<file path="config.mk">
export PLATFORM = ihp-sg13g2
export DESIGN_NAME = soc_mem_arbiter_flat
export DESIGN_NICKNAME = d
export VERILOG_FILES = /design/src/rtl/soc_mem_arbiter_pkg.sv /design/src/rtl/soc_mem_arbiter_if.sv /design/src/rtl/soc_mem_arbiter_rr_arbiter.sv /design/src/rtl/soc_mem_arbiter.sv /design/src/flat_wrapper.sv
export SDC_FILE = /design/constraint.sdc
export NUM_CORES = 1
export LEC_CHECK = 0
export ABC_AREA = 0
export BUFFER_PORTS_ARGS = -buffer_cell sg13g2_buf_4
export CAP_MARGIN = 20
export CORE_MARGIN = 20
export CORE_UTILIZATION = 44
export CTS_CLUSTER_DIAMETER = 100
export DETAILED_ROUTE_END_ITERATION = 10
export PLACE_DENSITY = 0.79
export SKIP_CTS_REPAIR_TIMING = 1
export SLEW_MARGIN = 10
export SYNTH_ARGS = -nofsm -noshare
export SYNTH_HDL_FRONTEND = slang
export SYNTH_HIERARCHICAL = 1
export SYNTH_SLANG_ARGS = --single-unit
export TNS_END_PERCENT = 10
</file>
<file path="constraint.sdc">
create_clock -name clk -period 4.5 [get_ports clk]
set_input_delay 0.9 -clock clk [delete_from_list [all_inputs] [get_ports clk]]
set_output_delay 0.9 -clock clk [all_outputs]
set_load 0.1 [all_outputs]
</file>
<file path="src/rtl/soc_mem_arbiter_pkg.sv">
// soc_pkg: arbiter state type and clog2-based width helpers shared by the arbiter slice
//   arb_state_t  IDLE / ACCESS / RESP
//   idx_w(n)     bits needed to index n masters (at least 1)
//   cnt_w(t)     bits needed to hold a count up to t (at least 1)
package soc_pkg;

    typedef enum logic [1:0] {IDLE, ACCESS, RESP} arb_state_t;

    function automatic int idx_w(input int n);
        return (n > 1) ? $clog2(n) : 1;
    endfunction

    function automatic int cnt_w(input int t);
        return (t > 0) ? $clog2(t + 1) : 1;
    endfunction

endpackage

</file>
<file path="src/rtl/soc_mem_arbiter_if.sv">
// soc_mem_arbiter_if: request/response bus of N masters plus the shared slave memory bus
//   m_req/m_rw/m_addr/m_wdata        master requests (addr/wdata packed per master)
//   m_resp_valid/m_resp_err/m_rdata  per-master completion pulse, error flag, shared read data
//   mem_ce/mem_rw/mem_addr/mem_wdata slave access, held for the whole access
//   mem_valid/mem_rdata              slave completion and read data
//   busy                             arbiter not idle
//   modport slave: the arbiter's view; modport master: the requesters' and memory's view
interface soc_mem_arbiter_if #(
    parameter int N_MASTERS = 2,
    parameter int ADDR_W    = 64,
    parameter int DATA_W    = 64
);
    logic [N_MASTERS-1:0]        m_req;
    logic [N_MASTERS-1:0]        m_rw;
    logic [N_MASTERS*ADDR_W-1:0] m_addr;
    logic [N_MASTERS*DATA_W-1:0] m_wdata;
    logic [N_MASTERS-1:0]        m_resp_valid;
    logic [N_MASTERS-1:0]        m_resp_err;
    logic [DATA_W-1:0]           m_rdata;
    logic                        mem_ce;
    logic                        mem_rw;
    logic [ADDR_W-1:0]           mem_addr;
    logic [DATA_W-1:0]           mem_wdata;
    logic                        mem_valid;
    logic [DATA_W-1:0]           mem_rdata;
    logic                        busy;

    modport slave (
        input  m_req, m_rw, m_addr, m_wdata, mem_valid, mem_rdata,
        output m_resp_valid, m_resp_err, m_rdata, mem_ce, mem_rw, mem_addr, mem_wdata, busy
    );

    modport master (
        output m_req, m_rw, m_addr, m_wdata, mem_valid, mem_rdata,
        input  m_resp_valid, m_resp_err, m_rdata, mem_ce, mem_rw, mem_addr, mem_wdata, busy
    );
endinterface

</file>
<file path="src/rtl/soc_mem_arbiter_rr_arbiter.sv">
// rr_arbiter: combinational round-robin pick of the first set req bit at or after ptr
//   req           request vector
//   ptr           search start index (state kept by the caller)
//   grant_onehot  one-hot grant, zero when no request
//   grant_idx     index of the granted request
module rr_arbiter #(
    parameter int N  = 2,
    parameter int IW = 1
) (
    input  logic [N-1:0]  req,
    input  logic [IW-1:0] ptr,
    output logic [N-1:0]  grant_onehot,
    output logic [IW-1:0] grant_idx
);
    // scanning offsets from far to near lets the nearest set bit overwrite the rest
    always_comb begin
        int j;
        j = 0;
        grant_idx = '0;
        for (int k = N - 1; k >= 0; k--) begin
            j = int'(ptr) + k;
            j = (j >= N) ? j - N : j;
            grant_idx = req[j] ? IW'(j) : grant_idx;
        end
        grant_onehot = (|req) ? N'(1) << grant_idx : '0;
    end
endmodule

</file>
<file path="src/rtl/soc_mem_arbiter.sv">
// soc_mem_arbiter: round-robin N-master to 1-slave memory arbiter with response timeout
//   clk  clock, all state on posedge
//   rst  asynchronous active-high reset
//   bus  soc_mem_arbiter_if.slave: master requests/responses and the slave memory bus
//   TIMEOUT = 0 disables the timeout
module soc_mem_arbiter
    import soc_pkg::*;
#(
    parameter int N_MASTERS = 2,
    parameter int ADDR_W    = 64,
    parameter int DATA_W    = 64,
    parameter int TIMEOUT   = 255
) (
    input logic              clk,
    input logic              rst,
    soc_mem_arbiter_if.slave bus
);
    localparam int IW = idx_w(N_MASTERS);
    localparam int CW = cnt_w(TIMEOUT);
    localparam logic [CW:0] TO = (CW + 1)'(TIMEOUT);

    arb_state_t           state;
    logic [IW-1:0]        rr_ptr, grant, gidx;
    logic [N_MASTERS-1:0] grant_oh, gonehot;
    logic [CW-1:0]        cnt;

    rr_arbiter #(.N(N_MASTERS), .IW(IW)) u_rr (
        .req          (bus.m_req),
        .ptr          (rr_ptr),
        .grant_onehot (gonehot),
        .grant_idx    (gidx)
    );

    always_ff @(posedge clk or posedge rst) begin
        if (rst) begin
            state            <= IDLE;
            rr_ptr           <= '0;
            grant            <= '0;
            grant_oh         <= '0;
            cnt              <= '0;
            bus.m_resp_valid <= '0;
            bus.m_resp_err   <= '0;
            bus.m_rdata      <= '0;
            bus.mem_ce       <= 1'b0;
            bus.mem_rw       <= 1'b0;
            bus.mem_addr     <= '0;
            bus.mem_wdata    <= '0;
            bus.busy         <= 1'b0;
        end else begin
            case (state)
                IDLE: begin
                    if (|bus.m_req) begin
                        grant         <= gidx;
                        grant_oh      <= gonehot;
                        cnt           <= '0;
                        bus.mem_ce    <= 1'b1;
                        bus.mem_rw    <= bus.m_rw[gidx];
                        bus.mem_addr  <= bus.m_addr[gidx*ADDR_W +: ADDR_W];
                        bus.mem_wdata <= bus.m_wdata[gidx*DATA_W +: DATA_W];
                        bus.busy      <= 1'b1;
                        state         <= ACCESS;
                    end
                end
                ACCESS: begin
                    // mem_valid is checked first so it wins a tie with the timeout
                    if (bus.mem_valid) begin
                        bus.m_rdata      <= bus.mem_rdata;
                        bus.m_resp_valid <= grant_oh;
                        bus.mem_ce       <= 1'b0;
                        state            <= RESP;
                    end else begin
                        cnt <= (&cnt) ? cnt : cnt + CW'(1);
                        if (TIMEOUT != 0 && {1'b0, cnt} + (CW + 1)'(1) == TO) begin
                            bus.m_rdata      <= '0;
                            bus.m_resp_valid <= grant_oh;
                            bus.m_resp_err   <= grant_oh;
                            bus.mem_ce       <= 1'b0;
                            state            <= RESP;
                        end
                    end
                end
                default: begin
                    bus.m_resp_valid <= '0;
                    bus.m_resp_err   <= '0;
                    bus.busy         <= 1'b0;
                    rr_ptr           <= (grant == IW'(N_MASTERS - 1)) ? '0 : grant + IW'(1);
                    state            <= IDLE;
                end
            endcase
        end
    end
endmodule

</file>
<file path="src/flat_wrapper.sv">
// flat-port wrapper written by rule: the top's interface ports become plain ports
module soc_mem_arbiter_flat import soc_pkg::*;
#(
    parameter int N_MASTERS = 2,
    parameter int ADDR_W    = 64,
    parameter int DATA_W    = 64,
    parameter int TIMEOUT   = 255
)
  (clk, rst, bus_m_req, bus_m_rw, bus_m_addr, bus_m_wdata, bus_mem_valid, bus_mem_rdata, bus_m_resp_valid, bus_m_resp_err, bus_m_rdata, bus_mem_ce, bus_mem_rw, bus_mem_addr, bus_mem_wdata, bus_busy);
  soc_mem_arbiter_if #(.N_MASTERS(N_MASTERS), .ADDR_W(ADDR_W), .DATA_W(DATA_W)) bus_i ();
  input logic clk;
  input logic rst;
  input wire logic [$bits(bus_i.m_req)-1:0] bus_m_req;
  input wire logic [$bits(bus_i.m_rw)-1:0] bus_m_rw;
  input wire logic [$bits(bus_i.m_addr)-1:0] bus_m_addr;
  input wire logic [$bits(bus_i.m_wdata)-1:0] bus_m_wdata;
  input wire logic [$bits(bus_i.mem_valid)-1:0] bus_mem_valid;
  input wire logic [$bits(bus_i.mem_rdata)-1:0] bus_mem_rdata;
  output wire logic [$bits(bus_i.m_resp_valid)-1:0] bus_m_resp_valid;
  output wire logic [$bits(bus_i.m_resp_err)-1:0] bus_m_resp_err;
  output wire logic [$bits(bus_i.m_rdata)-1:0] bus_m_rdata;
  output wire logic [$bits(bus_i.mem_ce)-1:0] bus_mem_ce;
  output wire logic [$bits(bus_i.mem_rw)-1:0] bus_mem_rw;
  output wire logic [$bits(bus_i.mem_addr)-1:0] bus_mem_addr;
  output wire logic [$bits(bus_i.mem_wdata)-1:0] bus_mem_wdata;
  output wire logic [$bits(bus_i.busy)-1:0] bus_busy;
  assign bus_i.m_req = bus_m_req;
  assign bus_i.m_rw = bus_m_rw;
  assign bus_i.m_addr = bus_m_addr;
  assign bus_i.m_wdata = bus_m_wdata;
  assign bus_i.mem_valid = bus_mem_valid;
  assign bus_i.mem_rdata = bus_mem_rdata;
  assign bus_m_resp_valid = bus_i.m_resp_valid;
  assign bus_m_resp_err = bus_i.m_resp_err;
  assign bus_m_rdata = bus_i.m_rdata;
  assign bus_mem_ce = bus_i.mem_ce;
  assign bus_mem_rw = bus_i.mem_rw;
  assign bus_mem_addr = bus_i.mem_addr;
  assign bus_mem_wdata = bus_i.mem_wdata;
  assign bus_busy = bus_i.busy;
  soc_mem_arbiter #(.N_MASTERS(N_MASTERS), .ADDR_W(ADDR_W), .DATA_W(DATA_W), .TIMEOUT(TIMEOUT)) u_core (.clk(clk), .rst(rst), .bus(bus_i));
endmodule
</file>
==> results of run 1 <==
-- power groups by stage --
stage	Sequential, mW	Combinational, mW	Clock [mW]
floorplan	7.02	1.51	0
global placement	4.16	5.74	0
detailed placement	4.17	5.79	0
CTS	4.17	5.79	1.54
global route	4.23	5.96	1.60
finish	4.16	5.76	1.52
-- routing by layer --
| layer | vias up | part of all wire |
|---|---|---|
| Metal2 | 3664 | 0.50 |
| Metal3 | 100 | 0.48 |
| Metal5 | - | 0 |
| Metal4 | 0 | 0.020 |
| Metal1 | 4113 | - |
-- through the flow --
step	hold slack, ns	power [mW]
CTS	0.298	11.5
global placement	0.284	9.90
global route	0.309	11.8
floorplan	0.270	8.53
finish	0.295	11.4
detailed placement	0.290	9.96
-- worst reg2reg max path: cells and delay by family, from the launching register on --
family,cells,stage delay [ns]
buf+inv,5,1.01
simple gates,3,0.43
flops,1,0.26
mux,1,0.21
-- state kept, by name, indices dropped and copies added (netlist names) --
name and flops:
u_core/bus.busy 1, u_core/bus.mem_addr 64, u_core/bus.mem_ce 1, u_core/state 2, u_core/bus.mem_rw 1, u_core/bus.m_rdata 64
u_core/bus.m_resp_valid 2, u_core/cnt 8, u_core/bus.m_resp_err 2, u_core/rr_ptr 1, u_core/grant 1, u_core/bus.mem_wdata 64
u_core/grant_oh 2
-- worst max path at each step --
stage / slack [ns] / startpoint / to
2_1_floorplan: 1.56 / rst / u_core/bus.busy
3_3_place_gp: 1.83 / bus_mem_valid / u_core/bus.mem_rw
3_5_place_dp: 1.77 / bus_mem_valid / u_core/bus.mem_rw
4_1_cts: 2.08 / bus_mem_valid / u_core/bus.mem_wdata[26]
5_1_grt: 1.96 / bus_mem_valid / u_core/bus.mem_rw
6_report: 2.09 / bus_mem_valid / u_core/bus.mem_wdata[26]
-- cells in the mapped netlist (2+ instances only) --
cell	instances
o21ai_1	74
nor4_2	2
mux2_1	264
buf_16	8
dfrbpq_1	213
inv_1	73
buf_2	13
and2_1	3
nand4_1	3
buf_4	5
buf_1	15
nor2b_1	6
or4_1	2
a21oi_1	10
nor2_1	4
nand3_1	4
a21o_1	2
nor3_1	4
and4_1	2
nand2b_1	6
nand2_1	72
buf_8	11
-- cell usage in the layout (no fill, tap or decap), types with 3 or more instances in the layout --
cell type,Yosys,routed
a21oi_1,10,10
and2_1,3,3
buf_1,15,93
buf_16,8,28
buf_4,5,525
buf_8,11,6
dfrbpq_1,213,213
inv_1,73,72
mux2_1,264,264
nand2_1,72,72
nand2b_1,6,6
nand3_1,4,4
nand4_1,3,3
nor2_1,4,4
nor2b_1,6,6
nor3_1,4,4
o21ai_1,74,74
-- cells by family (layout without fill, tap and decap cells) --
logic type	after synthesis	after routing	synth area share
flip-flops	213	213	0.570
AND/OR/NAND/NOR	114	114	0.0531
multiplexers	264	264	0.261
AO/OA/AOI/OAI	87	87	0.0438
buffers and inverters	125	726	0.0720
-- final cells by class --
cell class              count  area [um2]  share of cell area
multi-input cells         465        6560               0.242
inverters                  73         399              0.0147
flip-flops and latches    213       10400               0.385
clock buffers              34        1410              0.0521
repair buffers            619        8300               0.306
==> impl_metrics.json, run 1 <==
{
  "cts_tree": "done",
  "grtUsagemetal3": 0.184,
  "pre_cts_slack_ns": 1.77,
  "ys_seq_elements": 213,
  "clockRootBuffer": "buf_8",
  "placed_cell_area_mm2": 0.0257,
  "setup_slack_ns": 2.09,
  "hold_violations": 0,
  "hold_path.class": "reg -> reg",
  "leakagePower_nw": 1130,
  "ys_seq_area_frac": 0.570,
  "grtUsagemetal4": 0.00385,
  "antennaDiodeCount": 0,
  "avgRoutedWirePerCell_um": 35.7,
  "ios": 526,
  "dp_hpwl_um": 42900,
  "clock_path_buffers": 3,
  "stdcell_count": 1404,
  "yosys_warnings": 5,
  "drive_gt1_frac": 0.404,
  "finalCritPeriodShare": 0.535,
  "core_area_mm2": 0.0408,
  "die_w_um": 244,
  "syn_nets": 1130,
  "min_delay_path_depth": 2,
  "critPathSlowestCell": "buf_1",
  "grt_max_degree": 9,
  "maxCapViolations": 0,
  "hp-start": "u_core/bus.m_rdata[22]",
  "pwr-share-comb": 0.503,
  "insertion_delay_ns": 0.30,
  "nWellTaps": 0,
  "ant_nets": 0,
  "route.metal3.wl_um": 24200,
  "portBuffers": 525,
  "place_congestion": 0.648,
  "die_h_um": 244,
  "fin_crit_ns": 2.41,
  "grt_first_pass_wirelength_um": 70900,
  "tns_ns": 0,
  "fin_nets": 1731,
  "grt_use_metal2": 0.252,
  "crit_type": "in -> reg",
  "drv_slew": 0,
  "fmax_mhz": 415,
  "synth_top_area_share": 0.570,
  "r2r_slack_ns": 2.46,
  "fin_util": 0.665,
  "routed-wl-metal4_um": 1020,
  "r2r_end": "u_core/bus.mem_wdata[26]",
  "antenna_found_initial": 0,
  "status": "completed",
  "crit_cells": 10,
  "fanout_violations": 0,
  "p_sw_frac": 0.419,
  "power.switching_mw": 4.79,
  "drt_iter0_drc": 339,
  "crit_fanout": 8,
  "skew_ns": 0.00611,
  "grt_pass1_vias": 8797,
  "htreeDepth": 2,
  "first_pass_iters": 4,
  "cp-end-kind": "flip-flop",
  "wirelength_um": 50100,
  "route.detailed.drc": 0,
  "maxSlewHeadroom": 0.857,
  "yosysUniqueCellTypes": 29,
  "metal2_length_um": 24900,
  "cts.sinks": 213,
  "vias_per_cell": 5.61,
  "cp.required_ns": 4.68,
  "dp.cells": 1370,
  "worst_pin_slew_ns": 0.358,
  "path_cells": "buf_4 -> a21oi_1 -> nand2b_2 -> nor2_2 -> buf_2 -> buf_1 -> buf_1 -> buf_1 -> buf_1 -> mux2_1",
  "n_fill_cell": 1826,
  "synth_area_mm2": 0.0183,
  "max-vdd-ir-drop_mv": 6.86,
  "grt_setup_unrepaired": "false",
  "synth.largest_area_cell": "dfrbpq_1",
  "vias": 7877,
  "synth_area_leaders": "dfrbpq_1 (57%), mux2_1 (26%), o21ai_1 (3.7%)",
  "crit_top_cell": "buf_1",
  "reg2reg_from": "u_core/state[0]",
  "ys.flop_type": "dfrbpq_1",
  "setup_viol_count_final": 0,
  "grt-busiest-layer": "Metal2",
  "pwr-share-seq": 0.363,
  "overflow": 0,
  "syn_to_final_growth_pct": 48.0,
  "syn_area_per_cell_um2": 22.8,
  "cts_buffers": 32,
  "power_frac_clock": 0.133,
  "grt_use_total": 0.108,
  "path_delay_family": "buffers and inverters",
  "holdPathEnd": "u_core/bus.m_rdata[22]",
  "max_stage_delay_ns": 0.25,
  "reg2regPathDepth": 9,
  "start_util": 0.449,
  "design_area_mm2": 0.0271,
  "die_area_mm2": 0.0596,
  "cp-start-kind": "input pin",
  "synthCells": 803,
  "std_cell_rows": 53,
  "internal_power_mw": 6.64,
  "crit_buf_inv": 6,
  "p_per_area_mw_per_mm2": 422,
  "clk_pin_slew_ns": 0.03,
  "arrival_ns": 2.59
}
Power figures use the tool's default switching activity.
==> run 2, diff against run 1 <==
- ABC_AREA: 0 -> 1
- clock period: 4.5 -> 2 ns (I/O delays scaled with it)
==> impl_metrics.json, run 2 <==
{
  "synthCells": 1100,
  "synth.most_common_cell": "o21ai_1",
  "cts_tree": "done",
  "insertion_delay_ns": 0.30,
  "nWellTaps": 0,
  "ys_seq_elements": 213,
  "vias": 9825,
  "fin_util": 0.682,
  "seq_area_mm2": 0.0104,
  "layout_common_cells": "buf_4 (526), o21ai_1 (269), dfrbpq_1 (213)",
  "ys.flop_type": "dfrbpq_1",
  "synth.largest_area_cell": "dfrbpq_1",
  "synth_area_mm2": 0.0185,
  "synth_top_area_share": 0.564,
  "die_w_um": 245,
  "multi_input_comb_area_mm2": 0.00711,
  "route.detailed.drc": 0,
  "cts_buffers": 32,
  "fin_nets": 2081,
  "antenna_found_initial": 0,
  "overflow": 0,
  "portBuffers": 525,
  "ys_seq_area_frac": 0.564,
  "grtUsagemetal3": 0.214,
  "crit_fanout": 7,
  "htreeDepth": 2,
  "grt-busiest-layer": "Metal2",
  "clk_pin_slew_ns": 0.03,
  "leakagePower_nw": 1090,
  "drt_iter0_drc": 583,
  "dp_hpwl_um": 48700,
  "grt_first_pass_wirelength_um": 81400,
  "hold_violations": 0,
  "first_pass_iters": 5,
  "worst_pin_slew_ns": 0.329,
  "grtUsagemetal4": 0.00332,
  "maxSlewHeadroom": 0.869,
  "final_common_cell": "buf_4",
  "grt_max_degree": 9,
  "cp.required_ns": 2.17,
  "synth_common_cells": "o21ai_1 (269), dfrbpq_1 (213), nand2_1 (160)",
  "cp-start-kind": "flip-flop",
  "die_area_mm2": 0.0601,
  "start_util": 0.451,
  "ios": 526,
  "grt_setup_unrepaired": "false",
  "grt_use_metal2": 0.270,
  "ant_nets": 0,
  "tns_ns": 0,
  "syn_to_final_growth_pct": 51.3,
  "fin_crit_ns": 1.65,
  "p_per_area_mw_per_mm2": 909,
  "core_area_mm2": 0.0411,
  "place_congestion": 0.660,
  "crit_type": "reg -> reg",
  "max-vdd-ir-drop_mv": 17.8,
  "yosysUniqueCellTypes": 22,
  "hold_path.class": "in -> reg",
  "n_fill_cell": 1936,
  "drive_gt1_frac": 0.401,
  "cp-end-kind": "flip-flop",
  "top_regs": "u_core/bus.m_rdata (64), u_core/bus.mem_addr (64), u_core/bus.mem_wdata (64)",
  "vias_per_cell": 5.60,
  "cts.sinks": 213,
  "drv_slew": 0,
  "grt_pass1_vias": 10400,
  "std_cell_rows": 53,
  "setup_viol_count_final": 0,
  "grt_use_total": 0.120,
  "maxCapViolations": 0,
  "antennaDiodeCount": 0,
  "status": "completed",
  "skew_ns": 0.0118,
  "syn_nets": 1427,
  "wirelength_um": 56500,
  "fmax_mhz": 606,
  "avgRoutedWirePerCell_um": 32.2,
  "finalCritPeriodShare": 0.825,
  "yosys_warnings": 5,
  "clock_path_buffers": 3,
  "arrival_ns": 1.82,
  "syn_area_per_cell_um2": 16.8,
  "clockRootBuffer": "buf_8",
  "fanout_violations": 0,
  "die_h_um": 245,
  "synth_area_leaders": "dfrbpq_1 (56%), o21ai_1 (13%), nand2_2 (7.3%)"
}
==> run 2: cell types whose count changed after synthesis, moves of 71 or more <==
cell      change
mux2_1      -262
o21ai_1     +195
nand2b_1    +125
nand2_2     +124
nand2_1      +88
nand3_1      +71
==> run 2: power by group <==
part / total [mW] / switching, mW / internal [mW]
clock: 3.45 / 1.20 / 2.24
combinational: 12.7 / 9.32 / 3.35
sequential: 9.35 / 0.820 / 8.53
==> run 2: cells by family after synthesis <==
| group | synth area share |
|---|---|
| buffers and inverters | 0.0525 |
| flip-flops | 0.564 |
| AO/OA/AOI/OAI | 0.135 |
| AND/OR/NAND/NOR | 0.247 |
| multiplexers | 0.00196 |
==> run 2: routing by layer <==
layer	routed length (um)	share of wire
Metal5	33	0.00058
Metal4	1220	0.022
Metal3	28100	0.50
Metal2	27200	0.48
==> run 2: through the flow <==
| step | worst slack [ns] | cell area (um2) | hold WS, ns | cells | power (mW) |
|---|---|---|---|---|---|
| floorplan | 0.457 | 18500 | 0.248 | 1100 | 18.1 |
| global placement | 0.474 | 26600 | 0.257 | 1720 | 21.8 |
| detailed placement | 0.406 | 26600 | 0.276 | 1720 | 22.1 |
| CTS | 0.394 | 28000 | 0.251 | 1754 | 25.5 |
| global route | 0.255 | 28000 | 0.249 | 1754 | 26.3 |
| finish | 0.349 | 28000 | 0.279 | 1754 | 25.5 |
==> run 2: worst max-delay path, cell delays in order, from the launching register on <==
cell      delay (ns)
dfrbpq_1        0.21
nand2_2         0.10
nor2_2          0.12
nand4_1         0.24
nand3_1         0.17
nand2_2         0.09
nand2_2         0.09
buf_1           0.18
buf_2           0.19
nand2_2         0.08
nand2_2         0.04
==> run 2: final timing paths <==
kind | start | to | slack, ns | depth (start not counted)
hold reg to reg | u_core/grant | u_core/rr_ptr | 0.28 | 1
setup reg to reg | u_core/cnt[1] | u_core/bus.m_rdata[33] | 0.35 | 10
setup / recovery | u_core/cnt[1] | u_core/bus.m_rdata[33] | 0.35 | 10
hold / removal | bus_mem_rdata[63] | u_core/bus.m_rdata[63] | 0.28 | 3
min in group asynchronous | rst | u_core/cnt[0] | 0.49 | 3
max in group asynchronous | rst | u_core/bus.mem_addr[63] | 1.00 | 5
==> run 2: area by class of cell <==
class	instances	area share
sequential	213	0.372
timing repair buffer	707	0.321
multi-input combinational	788	0.254
clock buffer	34	0.0504
inverter	12	0.00272
==> run 3, diff against run 2 <==
- ABC_AREA: 1 -> 0
- CORE_UTILIZATION: 44 -> 45
- PLACE_DENSITY: 0.79 -> 0.77
- clock period: 2 -> 1.6 ns (I/O delays scaled with it)
==> impl_metrics.json, run 3 (synthesis gave the netlist of run 1 again) <==
{
  "fin_util": 0.695,
  "hold_violations": 0,
  "core_area_mm2": 0.0396,
  "layout_common_cells": "buf_4 (529), mux2_1 (264), dfrbpq_1 (213)",
  "wirelength_um": 50200,
  "fin_nets": 1752,
  "path_delay_family": "buffers and inverters",
  "final_common_cell": "buf_4",
  "top_regs": "u_core/bus.m_rdata (64), u_core/bus.mem_addr (64), u_core/bus.mem_wdata (64)",
  "crit_buf_inv": 3,
  "path_cells": "nor3_2 -> nand2b_2 -> nor2_2 -> buf_8 -> buf_2 -> buf_1 -> mux2_1",
  "finalCritPeriodShare": 0.902,
  "cp-startpoint": "u_core/state[0]",
  "cp-start-kind": "flip-flop",
  "pre_cts_slack_ns": 0.0307,
  "htreeDepth": 2,
  "overflow": 0,
  "p_total_mw": 32.4,
  "die_w_um": 242,
  "hp-start": "bus_mem_rdata[52]",
  "hold_path.class": "in -> reg",
  "power_frac_clock": 0.132,
  "antenna_found_initial": 0,
  "clock_path_buffers": 3,
  "die_area_mm2": 0.0584,
  "clk_pin_slew_ns": 0.03,
  "leakagePower_nw": 1050,
  "fmax_mhz": 693,
  "avgRoutedWirePerCell_um": 35.3,
  "route.detailed.drc": 0,
  "maxCapViolations": 0,
  "grt_use_total": 0.111,
  "drive_gt1_frac": 0.422,
  "arrival_ns": 1.62,
  "tns_ns": 0,
  "drv_slew": 0,
  "grt_pass1_vias": 8839,
  "portBuffers": 525,
  "grt_max_degree": 9,
  "ant_nets": 0,
  "clockRootBuffer": "buf_8",
  "pwr-share-comb": 0.507,
  "cts_tree": "done",
  "crit_type": "reg -> reg",
  "setup_viol_count_final": 0,
  "nWellTaps": 0,
  "skew_ns": 0.0119,
  "maxSlewHeadroom": 0.849,
  "std_cell_rows": 52,
  "crit_fanout": 8,
  "power.switching_mw": 13.5,
  "status": "completed",
  "max_stage_delay_ns": 0.26,
  "drt_iter0_drc": 313,
  "fanout_violations": 0,
  "ios": 526,
  "critPathSlowestCell": "dfrbpq_1",
  "die_h_um": 242,
  "internal_power_mw": 18.9,
  "place_congestion": 0.643,
  "start_util": 0.462,
  "reg2reg_from": "u_core/state[0]",
  "multi_input_comb_area_mm2": 0.00656,
  "worst_pin_slew_ns": 0.380,
  "first_pass_iters": 4,
  "cts.sinks": 213,
  "vias": 7963,
  "p_sw_frac": 0.416,
  "grt_setup_unrepaired": "false",
  "syn_to_final_growth_pct": 50.3,
  "placed_cell_area_mm2": 0.0261,
  "n_fill_cell": 1706,
  "dp_hpwl_um": 43000,
  "fin_crit_ns": 1.44,
  "max-vdd-ir-drop_mv": 29.4,
  "cp.required_ns": 1.78,
  "antennaDiodeCount": 0,
  "grt_first_pass_wirelength_um": 71400,
  "cp-end-kind": "flip-flop",
  "p_per_area_mw_per_mm2": 1180,
  "pwr-share-seq": 0.361,
  "setup_slack_ns": 0.156,
  "cts_buffers": 32,
  "insertion_delay_ns": 0.30,
  "design_area_mm2": 0.0275,
  "vias_per_cell": 5.59,
  "seq_area_mm2": 0.0104
}
==> run 3: cell type report <==
cell class / instances / area share
Inverter: 73 / 0.0146
Sequential cell: 213 / 0.379
Multi-Input combinational cell: 465 / 0.238
Clock buffer: 34 / 0.0513
Timing Repair Buffer: 640 / 0.317
==> run 3: layer usage <==
| metal | wire, um | part of all wire | GRT usage |
|---|---|---|---|
| Metal5 | 0 | 0 | 0 |
| Metal2 | 24700 | 0.49 | 0.253 |
| Metal4 | 846 | 0.017 | 0.00164 |
| Metal3 | 24700 | 0.49 | 0.194 |
==> run 3: power groups by stage <==
| stage | logic, mW | clock network, mW | registers (mW) |
|---|---|---|---|
| after floorplan | 4.25 | 0 | 19.7 |
| after global placement | 16.4 | 0 | 11.7 |
| after detailed placement | 16.5 | 0 | 11.7 |
| after CTS | 16.5 | 4.33 | 11.7 |
| after global routing | 17.0 | 4.52 | 11.9 |
| final | 16.4 | 4.29 | 11.7 |
==> run 3: worst reg2reg max path, stage delays in order (launching register included) <==
cell	delay (ns)
dfrbpq_1	0.26
nor3_2	0.10
nand2b_2	0.17
nor2_2	0.14
buf_8	0.13
buf_2	0.11
buf_1	0.22
mux2_1	0.21
==> run 3: metrics by stage <==
stage / hold slack, ns / instances
final: 0.180 / 1425
after CTS: 0.157 / 1425
after floorplan: 0.270 / 803
after global placement: 0.280 / 1390
after global routing: 0.141 / 1425
after detailed placement: 0.286 / 1391
==> run 3: path summary, 6_finish.rpt <==
check / end / slack, ns / cells after the start
max in group asynchronous: u_core/bus.mem_addr[10] / 0.80 / 5
min in group asynchronous: u_core/bus.m_rdata[6] / 0.39 / 3
worst max register to register: u_core/bus.mem_wdata[12] / 0.16 / 7
worst max-delay path: u_core/bus.mem_wdata[12] / 0.16 / 7
worst min register to register: u_core/bus.mem_ce / 0.29 / 2
worst min-delay path: u_core/bus.m_rdata[52] / 0.18 / 3
